`config.mk`:
```
export PLATFORM = ihp-sg13g2
export DESIGN_NAME = score_mux
export DESIGN_NICKNAME = d
export VERILOG_FILES = /design/src/rtl/score_mux_pkg.sv /design/src/rtl/score_mux_bcd2_counter.sv /design/src/rtl/score_mux.sv
export SDC_FILE = /design/constraint.sdc
export NUM_CORES = 1
export LEC_CHECK = 0
export BUFFER_PORTS_ARGS = -buffer_cell sg13g2_buf_4
export CAP_MARGIN = 20
export CORE_MARGIN = 20
export CORE_UTILIZATION = 30
export CTS_CLUSTER_SIZE = 5
export DETAILED_ROUTE_END_ITERATION = 16
export GPL_TIMING_DRIVEN = 0
export PLACE_DENSITY = 0.53
export SYNTH_ARGS = -nofsm -noshare
export SYNTH_HDL_FRONTEND = slang
export SYNTH_SLANG_ARGS = --single-unit
export TNS_END_PERCENT = 30
```
`constraint.sdc`:
```
create_clock -name clk -period 2.6 [get_ports clk]
set_input_delay 0.26 -clock clk [delete_from_list [all_inputs] [get_ports clk]]
set_output_delay 0.26 -clock clk [all_outputs]
set_load 0.01 [all_outputs]
```
`src/rtl/score_mux_pkg.sv`:
```
// Shared constants for the score_mux slice: scan digit indices, anode patterns, BCD limit.
// Optional feature macro used by the top level: SCORE_BLANK_EN (leading-zero blanking).
package score_mux_pkg;

    typedef enum logic [1:0] {
        DIG_P1_TENS  = 2'd0,
        DIG_P1_UNITS = 2'd1,
        DIG_P2_TENS  = 2'd2,
        DIG_P2_UNITS = 2'd3
    } digit_e;

    localparam logic [3:0] AN_P1_TENS  = 4'b0111;
    localparam logic [3:0] AN_P1_UNITS = 4'b1011;
    localparam logic [3:0] AN_P2_TENS  = 4'b1101;
    localparam logic [3:0] AN_P2_UNITS = 4'b1110;
    localparam logic [3:0] AN_OFF      = 4'b1111;

    localparam logic [3:0] BCD_MAX = 4'd9;

endpackage

```
`src/rtl/score_mux_bcd2_counter.sv`:
```
// Two-digit saturating BCD counter (00..99) with synchronous clear; also exports the binary value.
module bcd2_counter
    import score_mux_pkg::*;
(
    input  logic       clk,
    input  logic       rst,
    input  logic       inc,
    input  logic       clr,
    output logic [3:0] tens,
    output logic [3:0] units,
    output logic [6:0] value
);

    logic [3:0] r_tens;
    logic [3:0] r_units;

    always_ff @(posedge clk) begin
        if (rst || clr) begin
            r_tens  <= '0;
            r_units <= '0;
        end else if (inc) begin
            if (r_units != BCD_MAX) begin
                r_units <= r_units + 4'd1;
            end else if (r_tens != BCD_MAX) begin
                r_units <= '0;
                r_tens  <= r_tens + 4'd1;
            end
            // at 99 both nibbles hold
        end
    end

    assign tens  = r_tens;
    assign units = r_units;
    assign value = 7'(r_tens) * 7'd10 + 7'(r_units);

endmodule

```
`src/rtl/score_mux.sv`:
```
// Pong score keeper: two BCD score counters, game-over/winner latch, 4-digit multiplexed display scan.
// Optional macro SCORE_BLANK_EN: dark tens digit while that player's tens nibble is 0.
module score_mux
    import score_mux_pkg::*;
#(
    parameter int unsigned REFRESH_DIV = 50000,
    parameter int unsigned WIN_SCORE   = 11
) (
    input  logic       clk,
    input  logic       rst,
    input  logic       p1_point,
    input  logic       p2_point,
    input  logic       clr_scores,
    output logic [3:0] bcd,
    output logic [3:0] an_n,
    output logic       game_over,
    output logic       winner
);

    localparam logic [15:0] PRESC_LAST = 16'(REFRESH_DIV - 1);
    localparam logic [6:0]  WIN_VAL    = 7'(WIN_SCORE);

    logic       w_accept;
    logic [3:0] w_p1_tens, w_p1_units, w_p2_tens, w_p2_units;
    logic [6:0] w_p1_value, w_p2_value;
    logic       w_p1_win, w_p2_win;
    logic       w_tick;
    logic [3:0] w_bcd_next, w_an_next;
    digit_e     w_idx_next;

    logic [15:0] r_presc;
    digit_e      r_idx;
    logic [3:0]  r_bcd;
    logic [3:0]  r_an_n;
    logic        r_game_over;
    logic        r_winner;

    assign w_accept = !r_game_over && !clr_scores;

    bcd2_counter u_p1 (
        .clk   (clk),
        .rst   (rst),
        .inc   (p1_point && w_accept),
        .clr   (clr_scores),
        .tens  (w_p1_tens),
        .units (w_p1_units),
        .value (w_p1_value)
    );

    bcd2_counter u_p2 (
        .clk   (clk),
        .rst   (rst),
        .inc   (p2_point && w_accept),
        .clr   (clr_scores),
        .tens  (w_p2_tens),
        .units (w_p2_units),
        .value (w_p2_value)
    );

    assign w_p1_win = (w_p1_value >= WIN_VAL);
    assign w_p2_win = (w_p2_value >= WIN_VAL);

    // Player 1 wins ties, so winner is set only when player 1 has not reached the threshold.
    always_ff @(posedge clk) begin
        if (rst || clr_scores) begin
            r_game_over <= 1'b0;
            r_winner    <= 1'b0;
        end else if (!r_game_over && (w_p1_win || w_p2_win)) begin
            r_game_over <= 1'b1;
            r_winner    <= !w_p1_win;
        end
    end

    assign w_tick = (r_presc == PRESC_LAST);

    always_ff @(posedge clk) begin
        if (rst) begin
            r_presc <= '0;
            r_idx   <= DIG_P2_UNITS;
            r_bcd   <= '0;
            r_an_n  <= AN_OFF;
        end else begin
            r_presc <= w_tick ? '0 : r_presc + 16'd1;
            r_idx   <= w_idx_next;
            if (w_tick) begin
                r_bcd  <= w_bcd_next;
                r_an_n <= w_an_next;
            end
        end
    end

    always_comb begin
        w_idx_next = r_idx;
        if (w_tick) begin
            case (r_idx)
                DIG_P1_TENS:  w_idx_next = DIG_P1_UNITS;
                DIG_P1_UNITS: w_idx_next = DIG_P2_TENS;
                DIG_P2_TENS:  w_idx_next = DIG_P2_UNITS;
                default:      w_idx_next = DIG_P1_TENS;
            endcase
        end
    end

    always_comb begin
        w_bcd_next = '0;
        w_an_next  = AN_OFF;
        case (w_idx_next)
            DIG_P1_TENS:  begin w_bcd_next = w_p1_tens;  w_an_next = AN_P1_TENS;  end
            DIG_P1_UNITS: begin w_bcd_next = w_p1_units; w_an_next = AN_P1_UNITS; end
            DIG_P2_TENS:  begin w_bcd_next = w_p2_tens;  w_an_next = AN_P2_TENS;  end
            default:      begin w_bcd_next = w_p2_units; w_an_next = AN_P2_UNITS; end
        endcase
`ifdef SCORE_BLANK_EN
        if ((w_idx_next == DIG_P1_TENS && w_p1_tens == 4'd0) ||
            (w_idx_next == DIG_P2_TENS && w_p2_tens == 4'd0)) begin
            w_an_next = AN_OFF;
        end
`endif
    end

    assign bcd       = r_bcd;
    assign an_n      = r_an_n;
    assign game_over = r_game_over;
    assign winner    = r_winner;

endmodule

```
# Yosys cells after proc, flatten, opt, wreduce, memory -nomap -nowiden

Cells that the tools add are included.
Widths: inputs -> output; s select.

Bits in registers: 44
Latch bits: 0
Bits in writable memories: 0
ROM bits: 0
Output and inout port bits: 10
Word-level logic and storage cells: 58
Memories: 0

Add/sub/neg operators: 7
Multipliers: 2
Divide/modulo/power cells: 0
$lt $le $gt $ge: 2
Eq/ne operators: 9
Shift-type cells: 0
Muxes and demuxes: 8
Bitwise logic cells: 2
Reduce and logical (&&, ||, !) cells: 18

Operator list:

| kind                  | number |
|---|---|
| $pmux 4 s3            | 2 |
| $add 16x1->16 const B | 1 |
| $add 4x1->4 const B   | 4 |
| $eq 16x16->1 const B  | 1 |
| $mux 4                | 4 |
| $ne 4x4->1 const B    | 4 |
| $add 7x4->7           | 2 |
| $ge 7x4->1 const B    | 2 |
| $mul 4x3->6 const B   | 2 |
| $pmux 2 s3            | 1 |
| $reduce_and 3->1      | 2 |
| $eq 2x1->1 const B    | 2 |
| $eq 2x2->1 const B    | 2 |
| $logic_and 1x1->1     | 4 |
| $logic_not 2->1       | 2 |
| $reduce_and 2->1      | 2 |
| $reduce_bool 2->1     | 2 |
| $logic_not 1->1       | 3 |
| $logic_or 1x1->1      | 2 |
| $mux 2                | 1 |
| $not 1->1             | 2 |
| $reduce_or 2->1       | 1 |

# Logic depth before layout (Yosys ltp)

Gate-level depths: netlist of the first run.

Word-level depth: 5
Gate-level depth with buffers: 7
Mapped depth without buffers: 5

# Hierarchy

Synthesis of the first run repeated with hierarchy kept, for this count alone.

Cell total of the unflattened synthesis: 352
Area total of the unflattened synthesis: 5492.0 sq um

Modules (own cells, without submodules):

| module       | instances | cells an instance | area an instance (sq um) | seq. area each (sq um) |
|---|---|---|---|---|
| bcd2_counter | 2         | 98                | 1382.5                   | 391.9 |
| score_mux    | 1         | 156               | 2727.0                   | 1371.7 |

# Worst setup path after synthesis of the first run

Ideal clock, no wire load.

Path type: register to register
Start point: register r_presc[4]
End point: register r_idx[1]
Library setup time: 119 ps
Data arrival time: 1005 ps
Required time: 2481 ps
Slack: 1476 ps
Cell stages (with the launch flop): 7
Buffers on the path: 1
Period minus slack after synthesis: 1124 ps
Cell sequence: dfrbpq_1 -> nor4_2 -> nand3_1 -> nor3_2 -> buf_8 -> nand3_1 -> a21o_1

Cells in the longest elaborated chain, start to end: 2

Ends and longest elaborated chain:

| element                  | RTL line        | source |
|---|---|---|
| start: declaration       | score_mux.sv:31 | `logic [15:0] r_presc;` |
| start signal: assignment | score_mux.sv:83 | `r_presc <= w_tick ? '0 : r_presc + 16'd1;` |
| $eq 16x16->1             | score_mux.sv:74 | `assign w_tick = (r_presc == PRESC_LAST);` |
| $mux 2                   | score_mux.sv:94 | `if (w_tick) begin` |
| end signal: assignment   | score_mux.sv:84 | `r_idx <= w_idx_next;` |
| end: declaration         | score_mux.sv:32 | `digit_e r_idx;` |

No other way between the ends.
A chain may end at the register's enable or synchronous reset.

# Final worst setup path of the first run

Start point: register r_presc[0]
End point: register r_presc[14]

Cells in the longest elaborated chain, start to end: 2

Ends and longest elaborated chain:

| element |
|---|
| branches (longest 2 deep; another with $add 16x1->16) |

Several ways; the timed one is not identified.

==> reports/qor.yml, run 1 <==
synth.distinct_cells: 32
mostFrequentLayoutCells: "dfrbpq_1 (44), tiehi (44), nor2_1 (31), buf_4 (24), nand2_1 (18)"
grt_usage_pct: 3.715
grt_pass1_wl_um: 11100
htreeDepth: 3
regToRegSetupSlack_ns: 1.11
antenna_found_initial: 0
ir_drop_mv: 2.844
min_period_over_period_pct: 57.47
coreArea_sq_mm: 0.01412
seq_area_frac_synth_pct: 49.36
cts_sinks: 44
critPathArrivalTime_ns: 1.61
yosysWarnings: 1
total_power_mw: 1.226
hold_path.class: "primary input to register"
maxCapViolations: 0
grt_overflow: 0
drv_slew: 0
crit_buf_inv: 4
max_stage_delay_ns: 0.30
synth_area_per_cell_sq_um: 17.54
crit_family: "simple AND/OR/NAND/NOR gates"
nWellTaps: 0
clockBufferDepth: 2
io_buffers: 14
cp_cell_sequence: "nand4_1 > buf_2 > nor3_2 > or2_1 > buf_4 > buf_8 > buf_1 > nor2_1"
min_period_ns: 1.494
grt_pass1_vias: 1900
hpwl_um: 4979
initial_core_util_pct: 30.93
outcome: "finished clean"
p_leak_nw: 582.0
dieWidth_um: 160.7
mappedNetlistArea_sq_mm: 0.004367
std_cell_rows: 31
ys_seq_elements: 44
cts-root-buf: "buf_4"
fin_nets: 330
n_fill_cell: 908
ctsResizeCount: 0
setup_ws_ns: 1.106
cts.clk_slew.worst_paths_ns: 0.05
startpoint_type: "register"
critical_path_class: "register to register"
rsz0062_at_grt: "false"
fmax_mhz: 669.3
wl_um: 6705
ant_nets: 0
area_growth_pct: 16.62
slew_headroom_pct: 87.02
drive_gt1_share_pct: 11.31
drt_iter0_drc: 56
cts_made_buffers: 9
cts_hold_buffers: 0
postCtsSetupRepairBufs: 0
cp_slowest_cell: "nor3_2"
routedWlPerCell_um: 20.50
antenna-diode-count: 0
drc: 0
pin_count: 15
cp-end-kind: "register"
fin_tns_setup_ns: 0
power_density_mw_per_mm2: 240.8
insertion_delay_ns: 0.23
vias: 1804
required_ns: 2.71
path_max_fanout: 8
fin_skew_ns: 0.004315
tightest_slew_ns: 0.3254
dpl_worst_slack_ns: 1.091
gp_congestion: 0.4742
firstDrtPassIters: 4
drv_fanout: 0
viasPerCell: 5.517
hold_violations: 0
cts_tree: "built"
grt_max_degree: 9
setup_viol: 0
netlist_instances: 249
die_h_um: 160.7
die_area_sq_mm: 0.02581
-- layer usage --
| metal | track usage (%) | wire length, um |
|---|---|---|
| Metal3 | 6.059 | 2993 |
| Metal5 | 0 | 0 |
| Metal4 | 0 | 31 |
| Metal2 | 9.160 | 3680 |
-- cells by family (layout without fill, tap and decap cells) --
group                  Yosys count  count (layout)  share of synthesized area [%]
flip-flops                      44              44                          49.36
buffers and inverters           22              57                          5.027
XOR/XNOR                        24              24                          7.977
multiplexers                     8               8                          5.318
AND/OR/NAND/NOR                123             123                          25.84
AO/OA/AOI/OAI                   27              27                          6.313
other                            1              44                         0.1662
-- power by group --
group	internal (mW)	switching, mW
combinational	0.0116	0.0201
clock	0.132	0.153
sequential	0.905	0.00392
total	1.05	0.177
-- cell usage after synthesis (all sizes together) --
| cell type | n | area share (%) |
|---|---|---|
| a21o | 3 | 0.87 |
| a21oi | 17 | 3.5 |
| a221oi | 3 | 1.0 |
| a22oi | 2 | 0.50 |
| and2 | 6 | 1.2 |
| and3 | 1 | 0.29 |
| and4 | 3 | 1.0 |
| buf | 13 | 3.9 |
| dfrbpq | 44 | 49 |
| inv | 9 | 1.1 |
| mux2 | 4 | 1.8 |
| mux4 | 4 | 3.5 |
| nand2 | 18 | 3.0 |
| nand2b | 9 | 1.9 |
| nand3 | 10 | 2.1 |
| nand3b | 1 | 0.29 |
| nand4 | 9 | 2.2 |
| nor2 | 31 | 5.2 |
| nor2b | 3 | 0.62 |
| nor3 | 12 | 2.7 |
| nor4 | 6 | 2.0 |
| o21ai | 2 | 0.42 |
| or2 | 8 | 1.7 |
| or3 | 6 | 1.7 |
| tiehi | 1 | 0.17 |
| xnor2 | 10 | 3.3 |
| xor2 | 14 | 4.7 |
-- path summary, 6_finish.rpt --
kind	start	endpoint	cells after the start
hold / removal	rst	an_n[1]	2
setup reg to reg	r_presc[0]	r_presc[14]	8
hold reg to reg	bcd[3]	bcd[3]	2
setup / recovery	r_presc[0]	r_presc[14]	8
-- area by class of cell --
cell class	count	area (sq um)	share of cell area, %
Buffer	13	170.6	3.349
Clock buffer	9	130.6	2.565
Clock inverter	4	21.77	0.4275
Inverter	9	48.99	0.9619
Multi-Input combinational cell	182	1985	38.97
Sequential cell	44	2156	42.32
Tie cell	44	319.3	6.270
Timing Repair Buffer	22	261.3	5.130
-- worst register-to-register path, stage by stage (launching register included) --
cell      delay [ns]
dfrbpq_1        0.24
nand4_1         0.12
buf_2           0.15
nor3_2          0.30
or2_1           0.15
buf_4           0.10
buf_8           0.07
buf_1           0.17
nor2_1          0.08
-- flip-flops by register name (all words and copies together), names as in the netlist --
register and flops:
u_p1.tens 4, u_p2.tens 4, u_p1.units 4, u_p2.units 4
r_presc 16, bcd 4, an_n 4, game_over 1
r_idx 2, winner 1
-- per-stage QoR --
step	hold WS (ns)	instance area, sq um	util [%]	instances
global placement	0.3026	4883	34.58	306
detailed placement	0.3092	4941	35.00	314
CTS	0.2244	5093	36.08	327
global route	0.2120	5093	36.08	327
floorplan	0.2791	4679	-	292
finish	0.2302	5093	36.08	327
No activity file was read; power rests on OpenSTA's default activity.
==> inputs of run 2 (changes only) <==
- PLACE_DENSITY: 0.53 -> 0.54
- clock period: 2.6 -> 1.29 ns (I/O delays scaled with it)
==> run 2 against run 1 <==
  * Sequential power grew 100%
  * Clock-buffer cell count is the same
  * Combinational power grew 110%
  * Via count grew 3.2%
  * Highest routed layer unchanged
  * Global-route usage grew 0.11 points
  * Register-to-register slack lost 1.0 ns
  * Critical path depth is the same
  * Wire length grew 2.5%
  * Sequential share of layout area shrank 0.69 points
  * Power grew 100%
==> reports/qor.yml, run 2 (synthesis results as in run 1) <==
path_max_fanout: 8  # unchanged
grt_overflow: 0  # unchanged
mostFrequentLayoutCells: "tiehi (44), dfrbpq_1 (37), nor2_1 (31), buf_4 (26), buf_1 (20)"  # was dfrbpq_1 (44), tiehi (44), nor2_1 (31), buf_4 (24), nand2_1 (18)
hold_violations: 0  # unchanged
n_fill_cell: 899  # was 908
coreArea_sq_mm: 0.01412  # unchanged
initial_core_util_pct: 30.93  # unchanged
viasPerCell: 5.522  # was 5.517
slew_headroom_pct: 88.48  # was 87.02%
cts.clk_slew.worst_paths_ns: 0.04  # was 0.05 ns
clockBufferDepth: 2  # unchanged
io_buffers: 14  # unchanged
hpwl_um: 5155  # was 4979 um
cp-end-kind: "register"  # unchanged
grt_usage_pct: 3.822  # was 3.715%
p_leak_nw: 576.2  # was 582.0 nW
outcome: "finished clean"  # unchanged
final_common_cell: "tiehi"
antenna_found_initial: 0  # unchanged
fmax_mhz: 823.3  # was 669.3 MHz
vias: 1861  # was 1,804
critPathArrivalTime_ns: 1.34  # was 1.61 ns
die_area_sq_mm: 0.02581  # unchanged
power_density_mw_per_mm2: 475.1  # was 240.8 mW/mm^2
fin_tns_setup_ns: 0  # unchanged
gp_congestion: 0.4566  # was 0.4742
drv_fanout: 0  # unchanged
fin_nets: 340  # was 330
drc: 0  # unchanged
cts_sinks: 44  # unchanged
cts-root-buf: "buf_4"  # unchanged
finalNonFillerCells: 337  # was 327
drive_gt1_share_pct: 14.84  # was 11.31%
wl_um: 6874  # was 6705 um
holdPathStages: 2  # unchanged
grt_pass1_vias: 1858  # was 1,900
regToRegSetupSlack_ns: 0.08  # was 1.11 ns
drv_slew: 0  # unchanged
min_period_over_period_pct: 94.16  # was 57.47%
required_ns: 1.41  # was 2.71 ns
insertion_delay_ns: 0.23  # about the same
antenna-diode-count: 0  # unchanged
min_period_ns: 1.215  # was 1.494 ns
drt_iter0_drc: 77  # was 56
firstDrtPassIters: 4  # unchanged
fin_skew_ns: 0.004453  # was 0.004315 ns
r2r_cells: 8  # unchanged
pin_count: 15  # unchanged
ant_nets: 0  # unchanged
hold_ws_ns: 0.09417  # was 0.2302 ns
critical_path_class: "register to register"  # unchanged
grt_pass1_wl_um: 11220  # was 11,100 um
tightest_slew_ns: 0.2887  # was 0.3254 ns
maxCapViolations: 0  # unchanged
htreeDepth: 3  # unchanged
die_h_um: 160.7  # unchanged
cts_tree: "built"  # unchanged
dieWidth_um: 160.7  # unchanged
setup_viol: 0  # unchanged
grt_max_degree: 9  # unchanged
std_cell_rows: 31  # unchanged
rsz0062_at_grt: "true"  # was false
routedWlPerCell_um: 20.40  # was 20.50 um
area_growth_pct: 19.24  # was 16.62%
nWellTaps: 0  # unchanged
dp.cells: 314  # unchanged
cts_made_buffers: 9  # unchanged
hold_path.class: "primary input to register"  # unchanged
ir_drop_mv: 6.392  # was 2.844 mV
top_register: "r_presc"  # unchanged
cts_hold_buffers: 0  # unchanged
startpoint_type: "register"  # unchanged
largest_reg_flops: 16  # unchanged
==> run 2: timing repair <==
action                                  in CTS  in global routing
hold endpoints to repair                     0                  0
setup buffers                                2                  8
endpoints found under the setup margin      13                 10
gates resized for setup                      3                 11
pin swaps                                    2                  4
cloned                                       0                  0
==> run 2: critical path, cell delays in order, from the launching register on <==
cell      delay [ns]
dfrbpq_2        0.20
nor4_2          0.14
nand3_1         0.12
nor3_2          0.13
buf_2           0.12
buf_8           0.08
buf_4           0.10
nand3_1         0.09
a21o_1          0.13
==> run 2: cell type report <==
cell class                 count  area, sq um  area share [%]
sequential                    44         2168           41.64
multi-input combinational    182         1996           38.33
timing repair buffer          32        352.0           6.760
tie                           44        319.3           6.132
buffer                        13        170.6           3.275
clock buffer                   9        130.6           2.509
inverter                       9        48.99          0.9408
clock inverter                 4        21.77          0.4181
==> run 2: metal layers <==
metal	GRT usage, %	routed length (um)	vias up
Metal1	-	-	1029
Metal2	9.669	3795	795
Metal3	6.046	2947	37
Metal4	0	130	0
Metal5	0	0	-
==> run 2: final timing paths <==
kind	from	to
max	r_presc[4]	r_idx[1]
min	rst	an_n[1]
max reg2reg	r_presc[4]	r_idx[1]
min reg2reg	r_presc[0]	r_presc[0]
==> run 2: power breakdown <==
group	total (mW)	switching [mW]	internal (mW)
combinational	0.0651	0.0412	0.0238
clock	0.574	0.308	0.266
sequential	1.83	0.00798	1.83
total	2.47	0.357	2.12
==> run 2: metrics by stage <==
step	power [mW]	setup WS, ns	utilization [%]	cell area (sq um)
after floorplan	1.897	0.1661	-	4679
after global placement	1.916	0.001307	34.58	4883
after detailed placement	1.920	-0.2095	35.00	4941
after CTS	2.502	0.01356	36.23	5115
after global routing	2.558	0.00002398	36.88	5207
final	2.474	0.07534	36.88	5207
==> inputs of run 3 (changes only) <==
- PLACE_DENSITY: 0.54 -> 0.53
- clock period: 1.29 -> 1.2 ns (I/O delays scaled with it)
==> run 3 against run 2 <==
  * Die area stayed put
  * Worst hold slack worse by 0.0040 ns
  * Clock-buffer cell count did not move
  * Fmax rose by 3.7%
  * Via count is 0.70% lower
  * Core utilization up 0.41 points
  * Critical path depth unchanged
  * Largest cell class unchanged
==> reports/qor.yml, run 3 (synthesis results as in run 1) <==
min_period_over_period_pct: 97.58  # was 94.16%
drt_iter0_drc: 64  # was 77
cts_hold_buffers: 0  # unchanged
setup_viol: 0  # unchanged
hold_ws_ns: 0.09013  # was 0.09417 ns
utilization_pct: 37.30  # was 36.88%
fin_skew_ns: 0.004546  # was 0.004453 ns
insertion_delay_ns: 0.23  # about the same
maxCapViolations: 0  # unchanged
firstDrtPassIters: 5  # was 4
top_register: "r_presc"  # unchanged
die_area_sq_mm: 0.02581  # unchanged
crit_top_cell: "nor3_2"  # was nand3_1
dr_wl_metal3_um: 3031  # was 2947 um
path_max_fanout: 8  # unchanged
largest_reg_flops: 16  # unchanged
viasPerCell: 5.451  # was 5.522
drc: 0  # unchanged
p_leak_nw: 574.6  # was 576.2 nW
hold_violations: 0  # unchanged
mostFrequentLayoutCells: "tiehi (44), dfrbpq_1 (35), nor2_1 (30), buf_4 (23), buf_1 (22)"  # was tiehi (44), dfrbpq_1 (37), nor2_1 (31), buf_4 (26), buf_1 (20)
power_density_mw_per_mm2: 506.4  # was 475.1 mW/mm^2
routedWlPerCell_um: 20.46  # was 20.40 um
grt_max_degree: 9  # unchanged
drv_slew: 0  # unchanged
antenna-diode-count: 0  # unchanged
std_cell_rows: 31  # unchanged
hpwl_um: 4979  # was 5155 um
vias: 1848  # was 1,861
grt_pass1_vias: 1934  # was 1,858
cp_cell_sequence: "nor3_2 > nand4_1 > nor3_2 > buf_2 > buf_8 > buf_16 > nand3_1 > a21o_1"  # was nor4_2 > nand3_1 > nor3_2 > buf_2 > buf_8 > buf_4 > nand3_1 > a21o_1
critPathArrivalTime_ns: 1.29  # was 1.34 ns
regToRegSetupSlack_ns: 0.03  # was 0.08 ns
hold_path.class: "primary input to register"  # unchanged
max_stage_delay_ns: 0.21  # was 0.20 ns
outcome: "finished clean"  # unchanged
wl_um: 6935  # was 6874 um
dieWidth_um: 160.7  # unchanged
cts_made_buffers: 9  # unchanged
grt_overflow: 0  # unchanged
min_period_ns: 1.171  # was 1.215 ns
cts_tree: "built"  # unchanged
nWellTaps: 0  # unchanged
clockBufferDepth: 2  # unchanged
drive_gt1_share_pct: 15.93  # was 14.84%
cts.clk_slew.worst_paths_ns: 0.04  # about the same
initial_core_util_pct: 30.93  # unchanged
cts-root-buf: "buf_4"  # unchanged
ant_nets: 0  # unchanged
io_buffers: 14  # unchanged
drv_fanout: 0  # unchanged
crit_buf_inv: 3  # unchanged
topRoutingLayerUsed: "Metal4"  # unchanged
pin_count: 15  # unchanged
final_common_cell: "tiehi"  # unchanged
finalNonFillerCells: 339  # was 337
critical_path_class: "register to register"  # unchanged
wl_metal4_um: 42  # was 130 um
fin_tns_setup_ns: 0  # unchanged
rsz0062_at_grt: "true"  # unchanged
wl_metal2_um: 3861  # was 3795 um
tightest_slew_ns: 0.2881  # was 0.2887 ns
cp_slowest_cell: "dfrbpq_2"  # unchanged
fmax_mhz: 854.0  # was 823.3 MHz
die_h_um: 160.7  # unchanged
total_power_mw: 2.666  # was 2.474 mW
coreArea_sq_mm: 0.01412  # unchanged
grt_usage_pct: 3.788  # was 3.822%
dp.cells: 314  # unchanged
required_ns: 1.32  # was 1.41 ns
ir_drop_mv: 6.013  # was 6.392 mV
fin_nets: 342  # was 340
slew_headroom_pct: 88.51  # was 88.48%
cp-end-kind: "register"  # unchanged
grt_pass1_wl_um: 11330  # was 11,220 um
area_growth_pct: 20.57  # was 19.24%
antenna_found_initial: 0  # unchanged
gp_congestion: 0.4742  # was 0.4566
htreeDepth: 3  # unchanged
crit_family: "simple AND/OR/NAND/NOR gates"  # unchanged
startpoint_type: "register"  # unchanged
cts_sinks: 44  # unchanged
==> run 3: report_power, final <==
| group | switching [mW] | internal, mW |
|---|---|---|
| Sequential | 0.00771 | 1.96 |
| Clock | 0.334 | 0.286 |
| Combinational | 0.0458 | 0.0290 |
==> run 3: worst register-to-register path: cells and delay by family, from the launching register on <==
family	cells	stage delay, ns
AND/OR/NAND/NOR	4	0.46
buffers and inverters	3	0.28
flip-flops	1	0.21
AO/OA/AOI/OAI	1	0.12
==> run 3: path summary, 6_finish.rpt <==
kind	cells past startpoint	from	end
worst max-delay path	8	r_presc[7]	r_idx[1]
worst min register to register	2	bcd[3]	bcd[3]
worst min-delay path	2	rst	an_n[1]
worst max register to register	8	r_presc[7]	r_idx[1]
==> run 3: through the flow <==
stage                     setup slack [ns]  cell area, sq um
after floorplan                    0.07615              4679
after global placement             -0.1101              4883
after detailed placement           -0.3088              4941
after CTS                         -0.03592              5180
after global routing              -0.04348              5265
final                              0.02899              5265
==> run 3: cell type report <==
class	count	area [sq um]
Tie cell	44	319.3
Sequential cell	44	2172
Clock inverter	4	21.77
Inverter	9	48.99
Buffer	12	157.9
Timing Repair Buffer	35	413.7
Fill cell	903	8852
Clock buffer	9	130.6
Multi-Input combinational cell	182	2001
==> run 3: metal layers <==
| metal | up-vias | GRT usage, % |
|---|---|---|
| Metal5 | - | 0 |
| Metal4 | 0 | 0 |
| Metal3 | 16 | 6.140 |
| Metal2 | 807 | 9.388 |
| Metal1 | 1025 | - |
==> run 3: what timing repair did <==
| action | 4_1_cts | 5_1_grt |
|---|---|---|
| resized for setup | 15 | 7 |
| endpoints found under the setup margin | 26 | 17 |
| setup buffers | 7 | 6 |
| hold endpoints to repair | 0 | 0 |
| pin swaps | 5 | 8 |
